`src/rtl/load_unpack_pkg.sv`:
```
// Shared FSM encoding and beat geometry helpers for the load/unpack path.
package load_unpack_pkg;

  typedef enum logic [2:0] {
    S_IDLE,
    S_GO,
    S_XFER,
    S_WAIT_DONE,
    S_DONE
  } state_e;

  function automatic int unsigned lanes_per_beat(input int unsigned xdw, input int unsigned dw);
    return xdw / dw;
  endfunction

  function automatic int unsigned beat_bytes(input int unsigned xdw);
    return xdw / 8;
  endfunction

  function automatic int unsigned lane_bits(input int unsigned wcnt);
    return (wcnt > 1) ? $clog2(wcnt) : 1;
  endfunction

endpackage

```
`src/rtl/load_unpack_beat_unpack.sv`:
```
// Holding register for one external beat, emitted one DW lane per cycle.
module beat_unpack
  import load_unpack_pkg::*;
#(
  parameter int DW  = 32,
  parameter int XDW = 128
) (
  input  logic           clk,
  input  logic           rst,
  input  logic           en,
  input  logic           last_word,
  input  logic           more,
  input  logic           avail,
  input  logic [XDW-1:0] beat,
  output logic           pop,
  output logic           wr,
  output logic [DW-1:0]  wdata
);

  localparam int unsigned WCNT = lanes_per_beat(XDW, DW);
  localparam int unsigned LW   = lane_bits(WCNT);

  logic [WCNT-1:0][DW-1:0] hold_q, hold_d;
  logic                    hold_vld_q, hold_vld_d;
  logic [LW-1:0]           lane_q, lane_d;
  logic                    lane_last;

  // Refill in the same cycle the last useful lane drains, so writes never bubble.
  always_comb begin
    wr         = en && hold_vld_q;
    lane_last  = (lane_q == LW'(WCNT - 1)) || last_word;
    pop        = en && more && avail && (!hold_vld_q || (wr && lane_last));
    hold_d     = hold_q;
    hold_vld_d = hold_vld_q;
    lane_d     = lane_q;
    if (pop) begin
      hold_d     = beat;
      hold_vld_d = 1'b1;
      lane_d     = '0;
    end else if (wr && lane_last) begin
      hold_vld_d = 1'b0;
      lane_d     = '0;
    end else if (wr) begin
      lane_d = lane_q + LW'(1);
    end
  end

  assign wdata = hold_q[lane_q];

  always_ff @(posedge clk or negedge rst) begin
    if (!rst) begin
      hold_q     <= '0;
      hold_vld_q <= 1'b0;
      lane_q     <= '0;
    end else begin
      hold_q     <= hold_d;
      hold_vld_q <= hold_vld_d;
      lane_q     <= lane_d;
    end
  end

endmodule

```
`src/rtl/load_unpack.sv`:
```
// Loads iolen DW words from an external read master into internal RAM, unpacking XDW beats.
module load_unpack
  import load_unpack_pkg::*;
#(
  parameter int AW  = 12,
  parameter int DW  = 32,
  parameter int XAW = 32,
  parameter int XDW = 128
) (
  input  logic           clk,
  input  logic           rst,
  input  logic           load_data_start,
  input  logic [DW-1:0]  param_raddr,
  input  logic [AW-1:0]  param_iolen,
  output logic           rmst_fixed_location,
  output logic [XAW-1:0] rmst_read_base,
  output logic [XAW-1:0] rmst_read_length,
  output logic           rmst_go,
  input  logic           rmst_done,
  output logic           rmst_user_read_buffer,
  input  logic [XDW-1:0] rmst_user_buffer_data,
  input  logic           rmst_user_data_available,
  output logic           ram_wena,
  output logic [AW-1:0]  ram_waddr,
  output logic [DW-1:0]  ram_wdata,
  output logic           load_data_done
);

  localparam int unsigned WCNT = lanes_per_beat(XDW, DW);
  localparam int unsigned BB   = beat_bytes(XDW);

  state_e         state_q, state_d;
  logic [XAW-1:0] base_q, base_d, len_q, len_d;
  logic           go_q, go_d, done_q, done_d, done_seen_q, done_seen_d;
  logic [AW-1:0]  waddr_q, waddr_d, words_left_q, words_left_d;
  logic [AW:0]    beats_left_q, beats_left_d, nbeats;
  logic           pop, wr, en, last_word, more;

  // One extra bit so iolen near 2^AW cannot wrap while rounding up.
  assign nbeats    = ({1'b0, param_iolen} + (AW+1)'(WCNT - 1)) / (AW+1)'(WCNT);
  assign en        = (state_q == S_XFER);
  assign last_word = (words_left_q == AW'(1));
  assign more      = (beats_left_q != '0);

  beat_unpack #(.DW(DW), .XDW(XDW)) u_unpack (
    .clk       (clk),
    .rst       (rst),
    .en        (en),
    .last_word (last_word),
    .more      (more),
    .avail     (rmst_user_data_available),
    .beat      (rmst_user_buffer_data),
    .pop       (pop),
    .wr        (wr),
    .wdata     (ram_wdata)
  );

  always_comb begin
    state_d      = state_q;
    base_d       = base_q;
    len_d        = len_q;
    go_d         = 1'b0;
    done_d       = 1'b0;
    done_seen_d  = done_seen_q | rmst_done;
    waddr_d      = waddr_q;
    words_left_d = words_left_q;
    beats_left_d = beats_left_q;
    case (state_q)
      S_IDLE: if (load_data_start) begin
        base_d       = XAW'(param_raddr);
        len_d        = XAW'(nbeats) * XAW'(BB);
        words_left_d = param_iolen;
        beats_left_d = nbeats;
        waddr_d      = '0;
        done_seen_d  = 1'b0;
        if (param_iolen == '0) begin
          state_d = S_DONE;
          done_d  = 1'b1;
        end else begin
          state_d = S_GO;
          go_d    = 1'b1;
        end
      end
      S_GO: state_d = S_XFER;
      S_XFER: begin
        if (pop) beats_left_d = beats_left_q - (AW+1)'(1);
        if (wr) begin
          waddr_d      = waddr_q + AW'(1);
          words_left_d = words_left_q - AW'(1);
          if (last_word) state_d = S_WAIT_DONE;
        end
      end
      S_WAIT_DONE: if (rmst_done || done_seen_q) begin
        state_d = S_DONE;
        done_d  = 1'b1;
      end
      S_DONE:  state_d = S_IDLE;
      default: state_d = S_IDLE;
    endcase
  end

  always_ff @(posedge clk or negedge rst) begin
    if (!rst) begin
      state_q      <= S_IDLE;
      base_q       <= '0;
      len_q        <= '0;
      go_q         <= 1'b0;
      done_q       <= 1'b0;
      done_seen_q  <= 1'b0;
      waddr_q      <= '0;
      words_left_q <= '0;
      beats_left_q <= '0;
    end else begin
      state_q      <= state_d;
      base_q       <= base_d;
      len_q        <= len_d;
      go_q         <= go_d;
      done_q       <= done_d;
      done_seen_q  <= done_seen_d;
      waddr_q      <= waddr_d;
      words_left_q <= words_left_d;
      beats_left_q <= beats_left_d;
    end
  end

  assign rmst_fixed_location   = 1'b0;
  assign rmst_read_base        = base_q;
  assign rmst_read_length      = len_q;
  assign rmst_go               = go_q;
  assign rmst_user_read_buffer = pop;
  assign ram_wena              = wr;
  assign ram_waddr             = waddr_q;
  assign load_data_done        = done_q;

endmodule

```
`config.mk`:
```
export PLATFORM = asap7
export DESIGN_NAME = load_unpack
export DESIGN_NICKNAME = d
export VERILOG_FILES = /design/src/rtl/load_unpack_pkg.sv /design/src/rtl/load_unpack_beat_unpack.sv /design/src/rtl/load_unpack.sv
export SDC_FILE = /design/constraint.sdc
export NUM_CORES = 1
export LEC_CHECK = 0
export CAP_MARGIN = 10
export CELL_PAD_IN_SITES_DETAIL_PLACEMENT = 0
export CELL_PAD_IN_SITES_GLOBAL_PLACEMENT = 1
export CORE_MARGIN = 2
export CORE_UTILIZATION = 25
export CORNER = TC
export DETAILED_ROUTE_END_ITERATION = 12
export DONT_BUFFER_PORTS = 1
export GPL_TIMING_DRIVEN = 0
export PLACE_DENSITY_LB_ADDON = 0.1
export SETUP_SLACK_MARGIN = 20.0
export SKIP_LAST_GASP = 1
export SLEW_MARGIN = 20
export SYNTH_ARGS = -nofsm -noshare
export SYNTH_HDL_FRONTEND = slang
export SYNTH_SLANG_ARGS = --single-unit
```
`constraint.sdc`:
```
# times in ps, capacitances in fF
create_clock -name clk -period 308 [get_ports clk]
set_input_delay 61.6 -clock clk [delete_from_list [all_inputs] [get_ports clk]]
set_output_delay 61.6 -clock clk [all_outputs]
set_load 2 [all_outputs]
```
After elaboration in Yosys (flattened, before gate mapping)
Index checks and enable logic that the tools add are counted.
{ "classes": {"add_sub_neg": 5, "order_cmp": 1, "n_eq_ne": 10, "muxes": 31, "n_bitwise": 1, "reduce_logical": 19} }
{ "ops": {"columns": ["op", "n"], "rows": [
  ["$bmux 32 s2", 1],
  ["$mux 12", 4],
  ["$pmux 12 s2", 2],
  ["$mux 32", 1],
  ["$mux 13", 2],
  ["$pmux 13 s2", 1],
  ["$mux 3", 5],
  ["$add 12x2->13 const B", 1],
  ["$reduce_bool 13->1", 1],
  ["$sub 13x1->13 const B", 1],
  ["$add 12x1->12 const B", 1],
  ["$eq 12x1->1 const B", 1],
  ["$logic_not 12->1", 1],
  ["$pmux 3 s4", 1],
  ["$sub 12x1->12 const B", 1],
  ["$mux 1", 10],
  ["$ne 2x2->1 const B", 5],
  ["$eq 3x2->1 const B", 2],
  ["$mux 2", 3],
  ["$reduce_and 3->1", 2],
  ["$logic_and 1x1->1", 5],
  ["$reduce_and 4->1", 1],
  ["$reduce_bool 2->1", 2],
  ["$eq 3x1->1 const B", 1],
  ["10 further kinds", 12]
]} }
{ "word_totals": {"register_bits": 217, "input_bits": 177, "out_inout_bits": 113, "elab_cells": 82} }

Depth between registers and ports, before layout
Gate-level depths: netlist (run 1).
{ "depth": {"ltp_word": 7, "depth_mapped": 10, "mapped_depth_nobuf": 6} }

By module
A second synthesis (run 1) with hierarchy kept.
{ "unflattened": {"cells_unflattened": 1257, "area_unflattened_um2": 173.954} }
{ "by_module_without_submodules": {"columns": ["module", "n_inst", "cells_each", "area_each_um2"], "rows": [
  ["beat_unpack", 1, 776, 105.661],
  ["load_unpack", 1, 481, 68.293]
]} }

Worst setup path before layout (run 1)
No wires, ideal clock.
{ "synth_timing": {"path_type": "register -> output", "start": "reg words_left_q[1]", "end": "out rmst_user_read_buffer", "arrival_ps": 272.9, "t_required_ps": 246.4, "setup_slack_ps": -26.5, "path_stages_with_launch": 9, "path_buffers": 3, "cell_sequence": "DFFASRHQNx1 AND4x1 AND5x2 OA211x2 BUFx3 NAND2x2 INVx3 BUFx6f BUFx12f"} }
{ "synth_via": {"elab_chain_len": 5} }
{ "synth_lines": {"columns": ["item", "line", "source"], "rows": [
  ["start: declaration", "load_unpack.sv:35", "logic [AW-1:0] waddr_q, waddr_d, words_left_q, words_left_d;"],
  ["start signal: assignment", "load_unpack.sv:121", "words_left_q <= words_left_d;"],
  ["$eq 12x1->1", "load_unpack.sv:42", "assign last_word = (words_left_q == AW'(1));"],
  ["$logic_or 1x1->1", "load_unpack_beat_unpack.sv:31", "lane_last = (lane_q == LW'(WCNT - 1)) || last_word;"],
  ["$logic_and 1x1->1", "load_unpack_beat_unpack.sv:32", "pop = en && more && avail && (!hold_vld_q || (wr && lane_last));"],
  ["$logic_or 1x1->1", "load_unpack_beat_unpack.sv:32", null],
  ["$logic_and 1x1->1", "load_unpack_beat_unpack.sv:32", null],
  ["end: declaration", "load_unpack.sv:20", "output logic rmst_user_read_buffer,"]
]} }
Every way passes these cells.

Final worst setup path (run 1)
{ "layout_timing": {"start": "reg words_left_q[3]", "end": "out rmst_user_read_buffer"} }
Same word-level chain as after synthesis.

==> qor.yml, run 1 <==
outcome: "finished, violations left"
violations: "setup timing"
drv_cap: 0
multi_input_area_um2: 72.3
placed_area_um2: 188
path_max_fanout: 5
synth_top_area_share_pct: 48.5
grtUsageTotal_pct: 7.59
final_util_pct: 34.6
fin_skew_ps: 7.49
synth_commonest_cells: "231 x AO21x1, 217 x DFFASRHQNx1, 146 x INVx1"
rsz0062_at_grt: "true"
wl_m4_um: 534
grt_pass1_vias: 12300
synth_warnings: 1
synthTopCellsByArea: "DFFASRHQNx1 49%, AO21x1 12%, AOI21x1 5.0%"
synth.most_common_cell: "AO21x1"
seqCellArea_um2: 82.3
yosysSeqAreaShare_pct: 48.5
die-area_um2: 902
drive_gt1_share_pct: 37.5
area_growth_syn_to_layout_pct: 35.8
timing.final.crit_share_pct: 133
grt_start_max_net_pins: 218
nFillCells: 3319
fmax_mhz: 2440
clock-sinks: 217
vias: 13600
finalMaxSlewViolations: 0
finalSetupTns_ps: -6961
synth.distinct_cells: 44
ctsRootBufferMaster: "BUFx8"
drtIter0Drc: 334
cts_buffer_depth: 3
initial_core_util_pct: 25.4
worstSetupEndpointType: "output pin"
critPathLaunchType: "flop"
critPathArrivalTime_ps: 347
worst_slack_ps: -101
vias_per_cell: 6.72
wl_m2_um: 2440
die_h_um: 30.0
cts.reportedPaths.clkPinSlew_ps: 14
clock_latency_ps: 86
cellLeakagePower_nw: 183
syn_inst: 1193
crit_required_ps: 246
layout_min_cycle_time_ps: 409
cts_tree: "built"
dpl.hpwl_um: 4290
netlist_area_um2: 170
cts_buffers: 16
peakVddDrop_mv: 5.76
fin_area_um2: 230
overflow: 0
antenna_cells: 0
ys.flop_type: "DFFASRHQNx1"
wl_um: 6000
setup_viol: 179
drtPass1Iterations: 3
holdCritPathClass: "in -> reg"
h-tree-depth: 1
p_per_area_nw_per_um2: 22200
num_rows: 95
worstMarginPinSlew_ps: 293
die_x_um: 30.0
grt_pass1_wl_um: 8340
hold_violations: 0
yosys.area.top_type: "DFFASRHQNx1"
drc: 0
synthArstFlopShare_pct: 100
dpl_worst_slack_ps: -62.8
io_pins: 290
ys_seq_elements: 217
numPortBuffers: 0
hold_slack_ps: 5.93
gp_congestion: 0.545
avgSynthCellArea_um2: 0.142
wl_m3_um: 2760
coreArea_um2: 666
ant_nets: 0
fin_nets: 1958
wire_per_inst_um: 2.96
critPathKind: "reg -> out"
maxSlewHeadroom_pct: 8.48
maxUsedRoutingLayer: "M5"
through the flow:
step / power [mW] / instances
after floorplan: 3.40 / 1430
after detailed placement: 3.76 / 1668
final: 5.11 / 2028
after CTS: 4.90 / 1988
after global placement: 3.75 / 1668
after global routing: 5.33 / 2028
layout by cell type (no fill, tap or decap), types with 24 or more instances in the layout:
| cell | count |
|---|---|
| AND2x2 | 48 |
| AND3x1 | 84 |
| AO21x1 | 203 |
| AO21x2 | 37 |
| AOI21x1 | 72 |
| BUFx12f | 43 |
| BUFx2 | 295 |
| BUFx3 | 57 |
| BUFx6f | 44 |
| DFFASRHQNx1 | 217 |
| INVx1 | 144 |
| NAND2x1 | 50 |
| NOR2x1 | 39 |
| OA211x2 | 38 |
| OA21x2 | 24 |
| TIEHIx1 | 217 |
final timing paths:
kind                                               to        startpoint  slack (ps)  cells past startpoint
worst max-delay path            rmst_user_read_buffer   words_left_q[3]        -101                      8
worst min-delay path                      done_seen_q         rmst_done           6                      2
worst max register to register    u_unpack.hold_q[35]   words_left_q[3]         -86                     15
worst min register to register       beats_left_q[12]  beats_left_q[12]          61                      1
max in group asynchronous             words_left_q[0]               rst          75                      2
min in group asynchronous         u_unpack.hold_q[38]               rst          12                      1
cells by family after synthesis:
group | synth area share (%)
compound gates | 25.2
simple gates | 15.4
other cells | 0.0516
flops | 48.5
xor+xnor | 1.61
buf+inv | 9.22
layer usage:
metal	up-vias	track usage (%)
M1	4937	-
M2	7765	17.2
M3	750	15.1
M4	173	2.99
M5	0	1.78
M6	0	0
M7	-	0
final cells by class:
cell class	instances	share of cell area [%]
Tie cell	239	4.54
Inverter	148	2.85
Timing Repair Buffer	334	13.3
Buffer	109	6.51
Clock buffer	27	2.73
Multi-Input combinational cell	716	31.4
Sequential cell	217	35.7
Tap cell	238	3.01
sequential cells by signal (all words and copies together) (netlist names), 2 cells and up:
signal	cells
ram_waddr	12
rmst_read_length	11
words_left_q	12
u_unpack.lane_q	2
u_unpack.hold_q	128
beats_left_q	13
state_q	3
rmst_read_base	32
critical path: stages, from the launching register on:
cell and delay, ps:
DFFASRHQNx1 68, AND4x1 39, AND5x2 44, OA211x2 31, BUFx6f 18, NAND2x2 10, INVx3 12, BUFx12f 17
BUFx12f 17
power breakdown:
part           leakage (nW)  switching [mW]  internal (mW)
combinational           137            1.33           1.48
sequential             36.6           0.230           1.34
clock                  9.48           0.319          0.417
timing repair:
action | 4_1_cts | 5_1_grt
setup buffers | 42 | 34
hold endpoints to repair | 392 | 69
hold buffers | 241 | 1
gates cloned | 11 | 4
gates resized for setup | 142 | 82
pin swaps | 21 | 35
endpoints found under the setup margin | 217 | 210
Note: power is estimated with default switching activity, not from simulation.
==> run 2, diff against run 1 <==
--- a/config.mk
+++ b/config.mk
@@ -14,7 +14,7 @@
 export DETAILED_ROUTE_END_ITERATION = 12
 export DONT_BUFFER_PORTS = 1
 export GPL_TIMING_DRIVEN = 0
-export PLACE_DENSITY_LB_ADDON = 0.1
+export PLACE_DENSITY = 0.48
 export SETUP_SLACK_MARGIN = 20.0
 export SKIP_LAST_GASP = 1
 export SLEW_MARGIN = 20
==> constraint.sdc (replaced) <==
# times in ps, capacitances in fF
create_clock -name clk -period 383 [get_ports clk]
set_input_delay 76.6 -clock clk [delete_from_list [all_inputs] [get_ports clk]]
set_output_delay 76.6 -clock clk [all_outputs]
set_load 2 [all_outputs]
==> qor.yml, run 2 (synthesized netlist as in run 1, its figures left out) <==
outcome: "finished, violations left"
violations: "setup timing"
grtUsageTotal_pct: 7.29
fmax_mhz: 2380
grt_pass1_vias: 11500
path_max_fanout: 10
largest_reg_flops: 128
critPathKind: "reg -> out"
netSwitchingFraction_pct: 38.5
hold_slack_ps: 4.96
p_seq_share_pct: 33.8
pwr-share-comb_pct: 50.4
seqCellArea_um2: 82.3
cts_buffer_depth: 3
gp_congestion: 0.546
holdCritPathClass: "in -> async"
num_rows: 95
io_pins: 290
area_growth_syn_to_layout_pct: 21.3
maxSlewHeadroom_pct: 48.4
crit_required_ps: 306
rsz0062_at_grt: "true"
ant_nets: 0
drive_gt1_share_pct: 28.2
rr_worst_depth: 8
rrSetupSlack_ps: 26
clock_latency_ps: 86
die-area_um2: 902
die_h_um: 30.0
net-switching-power_mw: 1.44
drtIter0Drc: 276
ctsRootBufferMaster: "BUFx8"
drv_cap: 0
fin_skew_ps: 7.37
cts_buffers: 16
timing.final.crit_share_pct: 110
drtPass1Iterations: 4
initial_core_util_pct: 25.4
layout.cells.most_common_list: "217 x DFFASRHQNx1, 217 x TIEHIx1, 209 x AO21x1, 147 x BUFx2, 144 x INVx1"
path_cells: "AND2x4 > AND2x4 > OA211x2 > BUFx6f > NAND2x2 > INVx3 > BUFx12f > BUFx12f"
cellLeakagePower_nw: 143
multi_input_area_um2: 71.9
coreArea_um2: 666
hold_violations: 0
numPortBuffers: 0
die_x_um: 30.0
p_per_area_nw_per_um2: 18200
vias_per_cell: 7.03
fin_nets: 1743
antenna_cells: 0
setup_viol: 1
critPathArrivalTime_ps: 344
grt_start_max_net_pins: 218
nFillCells: 3261
worstMarginPinSlew_ps: 165
wl_um: 5740
cts_tree: "built"
p_int_mw: 2.30
p_clk_share_pct: 15.8
finalMaxSlewViolations: 0
overflow: 0
critPathLaunchType: "flop"
grt_pass1_wl_um: 7970
h-tree-depth: 1
peakVddDrop_mv: 4.17
wire_per_inst_um: 3.16
worst_slack_ps: -37.5
final_util_pct: 30.9
drc: 0
cpPeakStageDelay_ps: 65
cts.reportedPaths.clkPinSlew_ps: 16
clock-sinks: 217
vias: 12800
cp_slowest_cell: "DFFASRHQNx1"
worstSetupEndpointType: "output pin"
regMostFlops: "u_unpack.hold_q"
dpl.hpwl_um: 4260
layout_min_cycle_time_ps: 420
run 2: changes by cell type in the layout (fill, tap and decap cells not counted), moves of 6 or more:
| cell | change |
|---|---|
| BUFx12f | -37 |
| BUFx3 | -11 |
| BUFx2 | -148 |
| BUFx4f | +8 |
| AO21x2 | -6 |
| BUFx6f | -32 |
| AO21x1 | +6 |
run 2: routing by layer:
layer	wire length, um	track usage [%]
M2	2240	16.3
M3	2470	13.4
M4	687	3.90
M5	343	2.40
M6	0	0
M7	0	0
run 2: layout make-up:
class	count	share of cell area (%)
Buffer	109	5.26
Clock buffer	24	2.90
Clock inverter	4	0.156
Inverter	148	3.20
Multi-Input combinational cell	716	35.0
Sequential cell	217	40.0
Tap cell	238	3.37
Tie cell	239	5.08
Timing Repair Buffer	119	5.06
run 2: power groups by stage:
stage	sequential (mW)	clock [mW]	combinational (mW)
2_1_floorplan	1.27	0	1.45
3_3_place_gp	1.30	0	1.70
3_5_place_dp	1.30	0	1.71
4_1_cts	1.27	0.603	1.89
5_1_grt	1.28	0.621	2.00
6_report	1.26	0.591	1.88
run 2: worst max-delay path, delay by kind of cell (launching register included):
family | cells | cell delay [ps]
buf+inv | 4 | 67
simple gates | 3 | 78
flops | 1 | 65
compound gates | 1 | 41
run 2: per-stage QoR:
step	std cells	area, um2	setup TNS [ps]	power [mW]	setup WS, ps
floorplan	1430	180	0	2.72	33.5
global placement	1668	187	-7.62	3.00	-7.62
detailed placement	1668	187	-6.02	3.01	-6.02
CTS	1804	203	-48.5	3.76	-48.5
global route	1814	206	-68.5	3.90	-52.8
finish	1814	206	-37.5	3.74	-37.5
run 2: final timing paths:
| kind | end | from |
|---|---|---|
| setup / recovery | rmst_user_read_buffer | state_q[2] |
| hold / removal | u_unpack.hold_q[7] | rst |
| setup reg to reg | beats_left_q[9] | state_q[2] |
| hold reg to reg | beats_left_q[12] | beats_left_q[12] |
| max in group asynchronous | u_unpack.hold_q[117] | rst |
| min in group clk | u_unpack.hold_q[118] | rmst_user_buffer_data[118] |
run 2: timing repair:
action,4_1_cts,5_1_grt
endpoints found under the hold margin,298,47
endpoints found under the setup margin,34,34
pin swaps,6,1
setup buffers,28,2
hold buffers,80,5
cloned,1,0
==> run 3, diff against run 2 <==
--- a/config.mk
+++ b/config.mk
@@ -13,11 +13,9 @@
 export CORNER = TC
 export DETAILED_ROUTE_END_ITERATION = 12
 export DONT_BUFFER_PORTS = 1
-export GPL_TIMING_DRIVEN = 0
 export PLACE_DENSITY = 0.48
 export SETUP_SLACK_MARGIN = 20.0
 export SKIP_LAST_GASP = 1
-export SLEW_MARGIN = 20
 export SYNTH_ARGS = -nofsm -noshare
 export SYNTH_HDL_FRONTEND = slang
 export SYNTH_SLANG_ARGS = --single-unit
==> qor.yml, run 3 (synthesized netlist as in run 1, its figures left out) <==
layout.cells.most_common_list: "217 x DFFASRHQNx1, 217 x TIEHIx1, 208 x AO21x1, 144 x INVx1, 109 x BUFx2"
cts_tree: "built"
holdCritPathClass: "in -> reg"
drc: 0
initial_core_util_pct: 25.4
grt_pass1_vias: 11100
antenna_cells: 0
maxSlewHeadroom_pct: 47.9
hold_violations: 0
rsz0062_at_grt: "true"
dpl_worst_slack_ps: 13.0
min_path_cells: 2
vias_per_cell: 7.20
ant_nets: 0
cts_buffer_depth: 3
drtPass1Iterations: 4
gp_congestion: 0.537
hold_slack_ps: 5.10
critPathLaunchType: "flop"
worstSetupEndpointType: "output pin"
crit_required_ps: 306
nFillCells: 3157
fin_skew_ps: 11.6
final_util_pct: 30.8
reg2reg_from: "words_left_q[5]"
violations: "setup timing"
worst_slack_ps: -0.737
largest_reg_flops: 128
grt_start_max_net_pins: 218
hold_end: "u_unpack.hold_q[113]"
wl_um: 5490
fin_nets: 1698
cts.reportedPaths.clkPinSlew_ps: 17
drv_cap: 0
drtIter0Drc: 309
die-area_um2: 902
critPathArrivalTime_ps: 307
die_h_um: 30.0
die_x_um: 30.0
ctsRootBufferMaster: "BUFx8"
peakVddDrop_mv: 5.13
h-tree-depth: 1
regMostFlops: "u_unpack.hold_q"
num_rows: 95
fmax_mhz: 2610
grtUsageTotal_pct: 7.00
p_per_area_nw_per_um2: 18500
cellLeakagePower_nw: 141
area_growth_syn_to_layout_pct: 21.1
layout_min_cycle_time_ps: 384
r2r-end: "u_unpack.hold_q[120]"
wl_m4_um: 713
coreArea_um2: 666
grt_pass1_wl_um: 7700
finalMaxSlewViolations: 0
numPortBuffers: 0
power_mw: 3.81
rrSetupSlack_ps: 2
io_pins: 290
wire_per_inst_um: 3.11
critPathKind: "reg -> out"
timing.final.crit_share_pct: 100
rr_worst_depth: 7
vias: 12700
clock_latency_ps: 90
drive_gt1_share_pct: 27.1
outcome: "finished, violations left"
setup_viol: 1
hp-start: "rmst_user_buffer_data[113]"
dpl.hpwl_um: 3480
cts_buffers: 16
wl_m2_um: 2150
clock-sinks: 217
path_max_fanout: 5
worstMarginPinSlew_ps: 167
wl_m3_um: 2340
overflow: 0
## run 3: changes by cell type in the layout (fill, tap and decap cells not counted), sizes merged
cell and delta:
BUF -48, INV +2
## run 3: worst max path at each step
stage / startpoint / endpoint / slack [ps] / depth (start not counted)
final: words_left_q[5] / rmst_user_read_buffer / -0.7 / 5
after global routing: words_left_q[5] / rmst_user_read_buffer / -13 / 5
after CTS: words_left_q[5] / rmst_user_read_buffer / -8 / 5
after detailed placement: words_left_q[4] / u_unpack.hold_q[19] / 13 / 6
after global placement: words_left_q[4] / u_unpack.hold_q[20] / 15 / 6
after floorplan: words_left_q[1] / rmst_user_read_buffer / 34 / 8
## run 3: cell type report
cell class,instances,area (um2),share of cell area (%)
clock buffers,22,5.85,2.85
clock inverters,5,0.467,0.227
inverters,148,6.60,3.22
multi-input cells,716,72.9,35.5
flip-flops and latches,217,82.3,40.1
well taps,238,6.94,3.38
tie cells,239,10.5,5.09
repair buffers,182,19.9,9.69
repair inverters,1,0.0583,0.0284
## run 3: power by group
| group | switching [mW] | leakage [nW] | internal [mW] | total (mW) |
|---|---|---|---|---|
| Combinational | 1.01 | 95.2 | 0.940 | 1.95 |
| Clock | 0.267 | 9.60 | 0.326 | 0.593 |
| Sequential | 0.191 | 36.6 | 1.08 | 1.27 |
| Total | 1.46 | 141 | 2.34 | 3.81 |
## run 3: layer usage
metal  vias to the layer above  part of all wire [%]  global-route usage, %
M6                           0                     0                      0
M2                        7221                    39                   16.1
M5                           0                   5.3                   2.26
M3                         893                    43                   12.4
M4                         192                    13                   3.89
M7                           -                     0                      0
M1                        4417                     -                      -
## run 3: through the flow
stage	instances	TNS, ps	cell area [um2]
after floorplan	1430	0	180
final	1768	-0.737	205
after CTS	1734	-8.26	201
after detailed placement	1589	0	182
after global placement	1589	0	182
after global routing	1768	-109	205
## run 3: what timing repair did
item / CTS / global route
pin swaps: 17 / 24
setup endpoints to repair: 60 / 86
endpoints found under the hold margin: 299 / 34
gates cloned: 17 / 0
hold buffers: 81 / 28
setup buffers: 20 / 3
## run 3: critical path: stages (launching register included)
cell	delay (ps)
DFFASRHQNx1	66
AND4x1	42
AND5x2	41
OA211x2	36
NAND2x2	15
INVx5	15
